**config.mk**
```make
export PLATFORM = asap7
export DESIGN_NAME = dds_freq_meter
export DESIGN_NICKNAME = d
export VERILOG_FILES = /design/src/rtl/dds_pkg.sv /design/src/rtl/sync_edge_det.sv /design/src/rtl/dds_freq_meter.sv
export SDC_FILE = /design/constraint.sdc
export NUM_CORES = 1
export LEC_CHECK = 0
export BUFFER_PORTS_ARGS = -buffer_cell BUFx2_ASAP7_75t_R
export CELL_PAD_IN_SITES_DETAIL_PLACEMENT = 0
export CELL_PAD_IN_SITES_GLOBAL_PLACEMENT = 1
export CORE_UTILIZATION = 54
export CORNER = TC
export DETAILED_ROUTE_END_ITERATION = 10
export HOLD_SLACK_MARGIN = 15.0
export PLACE_DENSITY = 0.94
export SETUP_SLACK_MARGIN = 5.0
export SYNTH_ARGS = -nofsm -noshare
export SYNTH_HDL_FRONTEND = slang
export SYNTH_HIERARCHICAL = 1
export SYNTH_MINIMUM_KEEP_SIZE = 0
export SYNTH_SLANG_ARGS = --single-unit
```
**constraint.sdc**
```tcl
# times in ps, capacitances in fF
create_clock -name clk -period 480 [get_ports clk]
set_input_delay 48 -clock clk [delete_from_list [all_inputs] [get_ports clk]]
set_output_delay 48 -clock clk [all_outputs]
set_load 0.5 [all_outputs]
```
**src/rtl/dds_pkg.sv**
```systemverilog
// Shared DDS definitions: accumulator/tuning-word widths and the frequency meter FSM states.
package dds_pkg;
  localparam int unsigned DDS_ACC_W  = 18;
  localparam int unsigned DDS_FREQ_W = 10;

  typedef enum logic [1:0] {
    IDLE = 2'd0,
    GATE = 2'd1,
    HOLD = 2'd2
  } meter_state_e;
endpackage

```
**src/rtl/sync_edge_det.sv**
```systemverilog
// Multi-flop synchronizer for an asynchronous input followed by a rising-edge detector.
module sync_edge_det #(
  parameter int unsigned STAGES = 2
) (
  input  logic clk,
  input  logic reset_n,
  input  logic din,
  output logic rise_c
);

  logic [STAGES-1:0] sync_q;
  logic              hist_q;

  always_ff @(posedge clk or negedge reset_n) begin
    if (!reset_n) begin
      sync_q <= '0;
      hist_q <= 1'b0;
    end else begin
      sync_q <= {sync_q[STAGES-2:0], din};
      hist_q <= sync_q[STAGES-1];
    end
  end

  assign rise_c = sync_q[STAGES-1] & ~hist_q;

endmodule

```
**src/rtl/dds_freq_meter.sv**
```systemverilog
// Gated edge counter: counts square_in rising edges over 2^GATE_LOG2 clocks and reports the
// count as a DDS tuning-word estimate with no-signal and overflow flags.
module dds_freq_meter
  import dds_pkg::*;
#(
  parameter int unsigned GATE_LOG2   = DDS_ACC_W,
  parameter int unsigned CNT_W       = DDS_FREQ_W,
  parameter int unsigned SYNC_STAGES = 2
) (
  input  logic             clk,
  input  logic             reset_n,
  input  logic             enable,
  input  logic             continuous,
  input  logic             square_in,
  output logic [CNT_W-1:0] freq_est,
  output logic             valid,
  output logic             no_signal,
  output logic             overflow
);

  localparam int unsigned            EDGE_W    = CNT_W + 1;
  localparam logic [EDGE_W-1:0]      EDGE_SAT  = EDGE_W'(1) << CNT_W;
  localparam logic [GATE_LOG2-1:0]   GATE_LAST = '1;
  localparam logic [CNT_W-1:0]       EST_MAX   = '1;

  meter_state_e         state_q, state_d;
  logic [GATE_LOG2-1:0] gate_cnt_q;
  logic [EDGE_W-1:0]    edge_cnt_q;
  logic [EDGE_W-1:0]    edge_cnt_nxt_c;
  logic                 terminal_c;
  logic                 rise_c;

  sync_edge_det #(
    .STAGES (SYNC_STAGES)
  ) u_sync_edge_det (
    .clk     (clk),
    .reset_n (reset_n),
    .din     (square_in),
    .rise_c  (rise_c)
  );

  // Saturating edge count including any rise in the current cycle.
  always_comb begin
    edge_cnt_nxt_c = edge_cnt_q;
    if (rise_c && (edge_cnt_q != EDGE_SAT)) begin
      edge_cnt_nxt_c = edge_cnt_q + EDGE_W'(1);
    end
  end

  assign terminal_c = (state_q == GATE) && enable && (gate_cnt_q == GATE_LAST);

  always_ff @(posedge clk or negedge reset_n) begin
    if (!reset_n) begin
      state_q <= IDLE;
    end else begin
      state_q <= state_d;
    end
  end

  always_comb begin
    state_d = state_q;
    unique case (state_q)
      IDLE: if (enable) state_d = GATE;
      GATE: begin
        if (!enable) begin
          state_d = IDLE;
        end else if (terminal_c && !continuous) begin
          state_d = HOLD;
        end
      end
      HOLD: if (!enable) state_d = IDLE;
      default: state_d = IDLE;
    endcase
  end

  // Counters run only in an enabled gate window and restart right after the terminal cycle.
  always_ff @(posedge clk or negedge reset_n) begin
    if (!reset_n) begin
      gate_cnt_q <= '0;
      edge_cnt_q <= '0;
    end else if ((state_q == GATE) && enable && !terminal_c) begin
      gate_cnt_q <= gate_cnt_q + GATE_LOG2'(1);
      edge_cnt_q <= edge_cnt_nxt_c;
    end else begin
      gate_cnt_q <= '0;
      edge_cnt_q <= '0;
    end
  end

  always_ff @(posedge clk or negedge reset_n) begin
    if (!reset_n) begin
      freq_est  <= '0;
      valid     <= 1'b0;
      no_signal <= 1'b0;
      overflow  <= 1'b0;
    end else begin
      valid <= terminal_c;
      if (terminal_c) begin
        freq_est  <= edge_cnt_nxt_c[CNT_W] ? EST_MAX : edge_cnt_nxt_c[CNT_W-1:0];
        overflow  <= (edge_cnt_nxt_c == EDGE_SAT);
        no_signal <= (edge_cnt_nxt_c == '0);
      end
    end
  end

endmodule

```
After elaboration in Yosys (flattened, before gate mapping). Index checks and enable logic that the tools add are counted.

Bits in writable memories: 0. Bits in latches: 0. Memories: 0. Output and inout port bits: 13. Bits in registers: 47. ROM bits: 0.

$lt $le $gt $ge: 0. Bitwise gates (word level): 2. Equality and inequality tests: 8. Divide/modulo/power cells: 0. Mux-type cells: 9. $mul: 0. $add $sub $neg: 2. Reductions and logical operators: 10. Shift-type cells: 0.

Operator list (count): $mux W11 (2); $add A18 B1 Y18 const B (1); $eq A18 B18 Y1 const B (1); $mux W18 (1); $add A11 B1 Y11 const B (1); $eq A11 B11 Y1 const B (1); $logic_not A11 Y1 (1); $ne A11 B11 Y1 const B (1); $mux W10 (1); $mux W2 (4); $pmux W2 S3 (1); $logic_and A1 B1 Y1 (5); $ne A2 B2 Y1 const B (2); $ne A3 B3 Y1 const B (1); $reduce_and A3 Y1 (1); $eq A2 B1 Y1 const B (1); $eq A2 B2 Y1 const B (1); $logic_not A1 Y1 (2); $logic_not A2 Y1 (1); $and A1 B1 Y1 (1); $not A1 Y1 (1).

Depth between registers and ports, before layout. Gate-level depths: netlist (run 1).

Word-level depth: 7. Mapped depth: 8. Depth with buffers taken out: 7.

By module. Netlist (run 1), hierarchy kept.

By module, submodules not included: dds_freq_meter (seq. area each 16.680 sq um, times used 1, cells each 201, area an instance 32.513 sq um); sync_edge_det (seq. area each 1.137 sq um, times used 1, cells each 7, area an instance 1.458 sq um).

Least setup slack after synthesis (run 1). Ideal clock, no wire load.

Path kind: register to register. Start: reg u_sync_edge_det.sync_q[1]. End: reg overflow. Stages on the path, launching flop included: 9. Arrival time: 313.1 ps. Buffers on the path: 1. Clock period less this slack: 333.9 ps. Slack: 146.1 ps. Setup time: 20.8 ps. Path through: DFFASRHQNx1 > INVx4 > AND2x4 > INVx1 > OR4x1 > BUFx3 > OR4x1 > XNOR2x2 > AO32x2.

Longest elaborated chain between the ends: 4.

RTL lines: start, declared (line sync_edge_det.sv:11) `logic [STAGES-1:0] sync_q;`; start signal, assigned (line sync_edge_det.sv:19) `sync_q <= {sync_q[STAGES-2:0], din};`; $and A1 B1 Y1 (line sync_edge_det.sv:24) `assign rise_c = sync_q[STAGES-1] & ~hist_q;`; net rise_c (line dds_freq_meter.sv:31) `logic rise_c;`; $logic_and A1 B1 Y1 (line dds_freq_meter.sv:45) `if (rise_c && (edge_cnt_q != EDGE_SAT)) begin`; $mux W11 (line dds_freq_meter.sv:45); $eq A11 B11 Y1 (line dds_freq_meter.sv:100) `overflow <= (edge_cnt_nxt_c == EDGE_SAT);`; end signal, assigned (line dds_freq_meter.sv:100); end, declared (line dds_freq_meter.sv:18) `output logic overflow`.

The timed path passes the listed nets, and every way through them passes these cells. A chain may end at the register's enable or synchronous reset.

Worst setup path after layout (run 1).
Start: reg gate_cnt_q[0]. End: reg freq_est[8].

Longest elaborated chain between the ends: 2.

RTL lines: start, declared (line dds_freq_meter.sv:27) `logic [GATE_LOG2-1:0] gate_cnt_q;`; start signal, assigned (line dds_freq_meter.sv:82) `gate_cnt_q <= gate_cnt_q + GATE_LOG2'(1);`; $eq A18 B18 Y1 (line dds_freq_meter.sv:50) `assign terminal_c = (state_q == GATE) && enable && (gate_cnt_q == GATE_LAST);`; $logic_and A1 B1 Y1 (line dds_freq_meter.sv:50); end signal, assigned (line dds_freq_meter.sv:99) `freq_est <= edge_cnt_nxt_c[CNT_W] ? EST_MAX : edge_cnt_nxt_c[CNT_W-1:0];`; end, declared (line dds_freq_meter.sv:15) `output logic [CNT_W-1:0] freq_est,`.

No other way between the ends.

==> results.tsv, run 1 <==
stage	metric	value	unit
outcome	outcome	finished clean	
logic_synthesis	synth_comb_area_leader	simple AND/OR/NAND/NOR gates	
sta	fin_skew	5.87	ps
logic_synthesis	synth_area_leaders	DFFASRHQNx1 (52%), NAND2x1 (5.9%), AND3x1 (5.2%), OA31x2 (3.9%), XOR2x2 (3.8%)	
final_layout	area_delta_synth_final	15.1	%
drt	wl_m2	184	um
final_layout	drive_gt1_share	28.0	%
logic_synthesis	ys_seq_area_share	52.4	%
final_layout	fin_nets	279	
logic_synthesis	synth_adder_area_share	0	%
sta	tns	0	ps
cts	ctsLongestPathBuffers	2	
logic_synthesis	synth_compound_area_share	9.96	%
logic_synthesis	yosysWarnings	33	
sta	timing.slew.headroom	38.1	%
cts	clock_latency	55	ps
cts	cts_setup_buffers	0	
cts	clkSlewWorstSetupHoldPaths	40	ps
final_layout	num_antenna_cells	0	
drt	vias	2005	
job	cap_violations	0	
sta	setup_viol	0	
cts	cts_hold_buf	3	
logic_synthesis	syn_area	34.0	um^2
drt	drc_errors	0	
setup_path	criticalPathCategory	reg -> reg	
global_routing	globalRoute.totalOverflow	0	
placement	hpwl	348	um
final_layout	final_cells	333	
sta	rsz0062_at_grt	false	
placement	port_buffers	17	
setup_path	required	518	ps
setup_path	timing.critical_path.fanout_max	13	
drt	drtAntennaViolNets	0	
sta	max_freq	2.50	GHz
sta	hold_viol	0	
global_routing	grt_max_degree	48	
die	dieArea	98.6	um^2
drt	firstDrtPassIters	4	
drt	wl_per_cell	1.44	um
drt	wl_m4	39	um
sta	period_minus_slack	401	ps
placement	dp.cells	321	
cts	cts_buffers	5	
die	io_pins	18	
drt	totalWireLength	481	um
die	fp.dieW	9.93	um
cts	cts-root-buf	BUFx2	
cts	clock-sinks	47	
setup_path	critPathCaptureType	flip-flop	
worst_hold_path	hold_path.class	in -> reg	
global_routing	grt_pass1_vias	1782	
logic_synthesis	ys_seq_elements	47	
final_layout	regArea	17.8	um^2
die	coreArea	61.7	um^2
placement	gp_congestion	0.518	
die	initial_core_util	55.0	%
pwr	leakage	27.8	nW
logic_synthesis	synth_xor_area_share	5.67	%
logic_synthesis	synth_cell_types	32	
setup_path	startpoint_type	flip-flop	
cts	cts.htree.levels	2	
setup_path	cp.arrival	439	ps
logic_synthesis	synth_top_area_share	52.4	%
logic_synthesis	synthesis.instances	208	
sta	maxSlewViolCount	0	
final_layout	finalCoreUtilization	63.3	%
worst_hold_path	whs_path_depth	3	
final_layout	multi_input_area	14.3	um^2
logic_synthesis	yosysTopAreaCell	DFFASRHQNx1	
die	rows	29	
pwr	pwr_density_cell	3630	nW/um^2
cts	ctsResizeCount	0	
final_layout	fill_cells	337	
setup_path	worstRegToRegCells	6	
global_routing	grt_pass1_wl	796	um
sta	finalCritPeriodShare	83.5	%
drt	wl_m3	246	um
logic_synthesis	syn_area_per_cell	0.163	um^2
global_routing	grt_usage	6.22	%
sta	tightest_slew	198	ps
pwr	peakVddDrop	1.20	mV
die	die_h	9.93	um
logic_synthesis	synthSimpleGateAreaFrac	26.4	%
drt	viasPerCell	6.02	
cts	tritoncts	done	
drt	drt_iter0_drc	42	
-- registers in the layout (all words and copies together) (netlist names) --
name and count:
edge_cnt_q 11, freq_est 10, gate_cnt_q 18, no_signal 1
overflow 1, state_q 2, u_sync_edge_det/hist_q 1, u_sync_edge_det/sync_q 2
valid 1
-- critical path: stages, from the launching register on --
cell         delay, ps
DFFASRHQNx1         83
OR4x1               62
OR4x1               71
OR3x2               74
BUFx3               45
NAND2x1             16
OA31x2              30
-- metal layers --
metal  track usage, %  part of all wire [%]
M7                  0                     0
M6                  0                     0
M5               1.98                   2.1
M4               2.48                   8.1
M3               12.5                    51
M2               13.6                    38
-- cell usage in the layout (no fill, tap or decap), types with 2 or more instances in the layout --
master / Yosys / final
OR4x1: 10 / 10
OR3x1: 11 / 11
BUFx2: 2 / 28
OR2x2: 4 / 4
OA31x2: 6 / 6
DFFASRHQNx1: 47 / 47
TIEHIx1: 2 / 47
AND3x2: 3 / 3
XOR2x2: 8 / 8
AO32x2: 2 / 2
NOR2x1: 6 / 6
OAI21x1: 7 / 7
OA21x2: 2 / 2
AOI22x1: 4 / 4
XNOR2x2: 4 / 4
AND2x4: 2 / 2
NAND2x1: 23 / 23
AND2x2: 12 / 12
INVx1: 17 / 17
OR5x1: 2 / 2
AND3x1: 20 / 20
-- through the flow --
stage          setup slack, ps  hold WS [ps]  total power (W)  area [um^2]
2_1_floorplan              146          26.8        0.0000836         35.9
3_3_place_gp              95.9          47.3        0.0000864         38.1
3_5_place_dp              91.2          47.7        0.0000865         38.1
4_1_cts                   80.0          17.9         0.000143         39.0
5_1_grt                   70.9          18.4         0.000147         39.1
6_report                  79.3          22.9         0.000142         39.1
-- logic make-up (layout without fill, tap and decap cells) --
logic type | Yosys count | after routing
AOI/OAI and AO/OA | 23 | 23
and+or+nand+nor | 97 | 97
buffers and inverters | 27 | 49
DFF | 47 | 47
xor gates and xnor gates | 12 | 12
other | 2 | 47
-- path summary, 6_finish.rpt --
path,slack [ps],from,endpoint
worst max register to register,79,gate_cnt_q[0]$_DFF_PN0_,freq_est[8]$_DFFE_PN0P_
worst max-delay path,79,gate_cnt_q[0]$_DFF_PN0_,freq_est[8]$_DFFE_PN0P_
min in group asynchronous,28,reset_n,state_q[1]$_DFFE_PN0P_
worst min register to register,45,u_sync_edge_det/sync_q[0]$_DFF_PN0_,u_sync_edge_det/sync_q[1]$_DFF_PN0_
max in group asynchronous,413,reset_n,edge_cnt_q[4]$_DFF_PN0_
worst min-delay path,23,enable,state_q[0]$_DFFE_PN0P_
-- cell type report --
cell class | count | area share [%]
repair buffers | 22 | 4.14
well taps | 58 | 4.33
tie cells | 47 | 5.26
flip-flops and latches | 47 | 45.6
clock buffers | 8 | 1.83
multi-input cells | 132 | 36.6
inverters | 19 | 2.31
-- Yosys cell counts --
cell          n
OA211x2       1
AND2x4        2
NOR2x1        6
TIEHIx1       2
OR3x1        11
BUFx6f        3
NOR3x1        1
OA31x2        6
INVx1        17
AO21x1        1
BUFx2         2
AND5x1        1
OR4x1        10
AND3x1       20
DFFASRHQNx1  47
XOR2x2        8
AO32x2        2
NAND2x1      23
INVx4         1
AND2x2       12
OR2x2         4
OAI21x1       7
AND3x2        3
XNOR2x2       4
OA21x2        2
BUFx4f        1
AOI22x1       4
OR5x1         2
INVx3         1
AND4x1        1
BUFx3         2
OR3x2         1
-- power by group --
group | switching (W) | internal, W | total [W]
registers | 0.000000982 | 0.0000730 | 0.0000740
logic | 0.00000759 | 0.00000263 | 0.0000102
clock network | 0.0000341 | 0.0000234 | 0.0000575
total | 0.0000426 | 0.0000991 | 0.000142
No activity file was read; power rests on OpenSTA's default activity.
==> run 2, diff against run 1 <==
--- a/config.mk
+++ b/config.mk
@@ -5,14 +5,15 @@
 export SDC_FILE = /design/constraint.sdc
 export NUM_CORES = 1
 export LEC_CHECK = 0
+export ABC_AREA = 1
 export BUFFER_PORTS_ARGS = -buffer_cell BUFx2_ASAP7_75t_R
 export CELL_PAD_IN_SITES_DETAIL_PLACEMENT = 0
 export CELL_PAD_IN_SITES_GLOBAL_PLACEMENT = 1
-export CORE_UTILIZATION = 54
+export CORE_UTILIZATION = 50
 export CORNER = TC
 export DETAILED_ROUTE_END_ITERATION = 10
 export HOLD_SLACK_MARGIN = 15.0
-export PLACE_DENSITY = 0.94
+export PLACE_DENSITY = 0.89
 export SETUP_SLACK_MARGIN = 5.0
 export SYNTH_ARGS = -nofsm -noshare
 export SYNTH_HDL_FRONTEND = slang
==> constraint.sdc (replaced) <==
# times in ps, capacitances in fF
create_clock -name clk -period 395 [get_ports clk]
set_input_delay 39.5 -clock clk [delete_from_list [all_inputs] [get_ports clk]]
set_output_delay 39.5 -clock clk [all_outputs]
set_load 0.5 [all_outputs]
==> run 2 against run 1 <==
  * Sequential cell count did not move
  * Highest routed layer unchanged
  * Global-route usage increased by 0.27 points
  * Non-clock buffer count unchanged
  * Count of clock-buffer cells in the layout is 1 lower
==> results.tsv, run 2 <==
stage	metric	value	unit	change
outcome	outcome	finished clean		unchanged
pwr	seqPwrFrac	46.1	%	was 52.2%
global_routing	globalRoute.totalOverflow	0		unchanged
die	rows	32		was 29
pwr	power_frac_clock	35.1	%	was 40.5%
setup_path	critical_path.reg2reg.startpoint	gate_cnt_q[0]$_DFF_PN0_		unchanged
worst_hold_path	hold_path.class	in -> async		was in -> reg
sta	setup_viol	0		unchanged
setup_path	criticalPathCategory	reg -> reg		unchanged
cts	cts_buffers	5		unchanged
logic_synthesis	syn_area_per_cell	0.152	um^2	was 0.163 um^2
sta	period_minus_slack	336	ps	was 401 ps
final_layout	largest_register_ffs	18		unchanged
setup_path	startpoint	gate_cnt_q[0]$_DFF_PN0_		unchanged
pwr	total_power	0.000219	W	was 0.000142 W
drt	drtAntennaViolNets	0		unchanged
setup_path	cp_slowest_stage_delay	80	ps	was 83 ps
sta	timing.slew.headroom	38.0	%	was 38.1%
global_routing	grt_pass1_wl	963	um	was 796 um
logic_synthesis	synth_top_area_share	45.8	%	was 52.4%
die	fp.dieW	10.8	um	was 9.93 um
logic_synthesis	synth_area_leaders	DFFASRHQNx1 (46%), NOR2x1 (6.1%), NAND2x1 (5.4%), OAI21x1 (5.1%), AND3x4 (4.7%)		was DFFASRHQNx1 (52%), NAND2x1 (5.9%), AND3x1 (5.2%), OA31x2 (3.9%), XOR2x2 (3.8%)
sta	finalCritPeriodShare	85.2	%	was 83.5%
die	die_h	10.8	um	was 9.93 um
drt	wl_m4	40	um	was 39 um
drt	vias	2220		was 2005
logic_synthesis	ys_seq_elements	47		unchanged
drt	totalWireLength	558	um	was 481 um
logic_synthesis	post-synth-top-count-cell	DFFASRHQNx1		unchanged
job	cap_violations	0		unchanged
pwr	p_comb_share	18.8	%	was 7.2%
logic_synthesis	syn_area	38.9	um^2	was 34.0 um^2
drt	firstDrtPassIters	3		was 4
logic_synthesis	yosysTopAreaCell	DFFASRHQNx1		unchanged
global_routing	grt_pass1_vias	2076		was 1782
cts	cts_hold_buf	5		was 3
placement	gp_congestion	0.561		was 0.518
cts	ctsResizeCount	0		unchanged
setup_path	timing.critical_path.fanout_max	21		was 13
sta	fin_skew	6.55	ps	was 5.87 ps
setup_path	cpMostUsedCell	NOR2x2		was OR4x1
setup_path	required	432	ps	was 518 ps
pwr	switchingPower	0.0000808	W	was 0.0000426 W
sta	tightest_slew	198	ps	about the same
pwr	p_int	0.000138	W	was 0.0000991 W
cts	clkSlewWorstSetupHoldPaths	41	ps	was 40 ps
drt	wl_m3	265	um	was 246 um
sta	tns	0	ps	unchanged
setup_path	cp.arrival	373	ps	was 439 ps
cts	tritoncts	done		unchanged
cts	cts-root-buf	BUFx2		unchanged
sta	rsz0062_at_grt	false		unchanged
cts	cts_setup_buffers	0		unchanged
logic_synthesis	synth_cell_types	31		was 32
final_layout	drive_gt1_share	27.4	%	was 28.0%
final_layout	fin_nets	329		was 279
placement	port_buffers	17		unchanged
setup_path	startpoint_type	flip-flop		unchanged
drt	wl_m2	237	um	was 184 um
final_layout	top_regs	gate_cnt_q: 18 flops, edge_cnt_q: 11 flops, freq_est: 10 flops		unchanged
global_routing	grt_max_degree	48		unchanged
logic_synthesis	synthTopCellsByCount	DFFASRHQNx1 (47), INVx1 (36), NOR2x1 (27)		was DFFASRHQNx1 (47), NAND2x1 (23), AND3x1 (20)
drt	drc_errors	0		unchanged
final_layout	num_antenna_cells	0		unchanged
final_layout	finalCoreUtilization	58.7	%	was 63.3%
die	coreArea	75.6	um^2	was 61.7 um^2
die	initial_core_util	51.5	%	was 55.0%
final_layout	final_cell_mix	DFFASRHQNx1 (47), TIEHIx1 (47), INVx1 (36)		was DFFASRHQNx1 (47), TIEHIx1 (47), BUFx2 (28)
setup_path	critPathCaptureType	flip-flop		unchanged
sta	max_freq	2.97	GHz	was 2.50 GHz
logic_synthesis	ys_seq_area_share	45.8	%	was 52.4%
placement	hpwl	413	um	was 348 um
sta	maxSlewViolCount	0		unchanged
final_layout	regMostFlops	gate_cnt_q		unchanged
pwr	leakage	31.3	nW	was 27.8 nW
cts	ctsLongestPathBuffers	2		unchanged
logic_synthesis	yosysWarnings	33		unchanged
logic_synthesis	synthesis.instances	256		was 208
cts	clock-sinks	47		unchanged
cts	cts.htree.levels	2		unchanged
pwr	pwr_density_cell	4930	nW/um^2	was 3630 nW/um^2
logic_synthesis	synth_async_sr_flop_share	100	%	unchanged
die	io_pins	18		unchanged
sta	hold_viol	0		unchanged
setup_path	path_cells	NOR2x2 -> NAND3x2 -> NOR2x2 -> NAND3x2 -> NOR2x2 -> NOR2x2 -> INVx2 -> NOR2x1		was OR4x1 -> OR4x1 -> OR3x2 -> BUFx3 -> NAND2x1 -> OA31x2
global_routing	grt_usage	6.49	%	was 6.22%
drt	wl_per_cell	1.43	um	was 1.44 um
pwr	p_sw_share	36.9	%	was 30.1%
drt	viasPerCell	5.71		was 6.02
drt	drt_iter0_drc	32		was 42
final_layout	area_delta_synth_final	13.9	%	was 15.1%
pwr	peakVddDrop	1.85	mV	was 1.20 mV
setup_path	cp_slowest_cell	DFFASRHQNx1		unchanged
cts	clock_latency	58	ps	was 55 ps
logic_synthesis	synthFlopType	DFFASRHQNx1		unchanged
die	dieArea	117	um^2	was 98.6 um^2
## run 2: cell types whose count changed in the layout (fill, tap and decap cells not counted), moves of 9 or more
cell / previous run / this run
AND3x1: 20 / 4
AND3x4: 0 / 9
AO21x1: 1 / 16
INVx1: 17 / 36
NOR2x1: 6 / 27
OAI21x1: 7 / 17
OR4x1: 10 / 1
## run 2: power by group through the flow
| stage | combinational, W | clock [W] | sequential [W] |
|---|---|---|---|
| after CTS | 0.0000411 | 0.0000787 | 0.000101 |
| after global placement | 0.0000398 | 0 | 0.000104 |
| after global routing | 0.0000436 | 0.0000821 | 0.000101 |
| after floorplan | 0.0000413 | 0 | 0.000103 |
| after detailed placement | 0.0000402 | 0 | 0.000105 |
| final | 0.0000411 | 0.0000769 | 0.000101 |
## run 2: cell type report
class / instances / area (um^2)
fillers: 414 / 31.2
multi-input cells: 157 / 18.2
flip-flops and latches: 47 / 17.8
tie cells: 47 / 2.06
inverters: 44 / 2.04
well taps: 64 / 1.87
repair buffers: 22 / 1.60
clock buffers: 7 / 0.714
clock inverters: 1 / 0.0875
## run 2: through the flow
| step | instances | hold WS, ps | cell area [um^2] | setup WS [ps] |
|---|---|---|---|---|
| after floorplan | 301 | 18.3 | 40.9 | 107 |
| after global placement | 376 | 44.9 | 43.2 | 64.4 |
| after detailed placement | 376 | 45.1 | 43.2 | 60.2 |
| after CTS | 389 | 18.1 | 44.4 | 56.5 |
| after global routing | 389 | 17.8 | 44.4 | 37.2 |
| final | 389 | 17.4 | 44.4 | 58.6 |
## run 2: routing by layer
metal	vias up	track usage (%)	share of wire, %
M7	-	0	0
M6	0	0	0
M5	0	1.77	2.5
M4	17	1.91	7.2
M3	83	12.3	47
M2	1243	15.9	42
M1	877	-	-
## run 2: cells by family (layout without fill, tap and decap cells)
kind of cell	after synthesis	in the layout	synth area share, %
simple gates	107	107	31.9
buf+inv	50	74	7.38
flops	47	47	45.8
compound gates	41	41	11.0
xor+xnor	9	9	3.71
other cells	2	47	0.225
## run 2: critical path: cells and delay by family, from the launching register on
family	cells	cell delay, ps
flip-flops	1	80
AND/OR/NAND/NOR	7	190
buffers and inverters	1	43
## run 2: final timing paths
path,endpoint,slack (ps),cells past startpoint
worst max register to register,edge_cnt_q[7]$_DFF_PN0_,59,8
worst min-delay path,gate_cnt_q[3]$_DFF_PN0_,17,1
max in group asynchronous,overflow$_DFFE_PN0P_,340,1
worst min register to register,u_sync_edge_det/sync_q[1]$_DFF_PN0_,45,1
worst max-delay path,edge_cnt_q[7]$_DFF_PN0_,59,8
min in group clk,state_q[0]$_DFFE_PN0P_,20,4
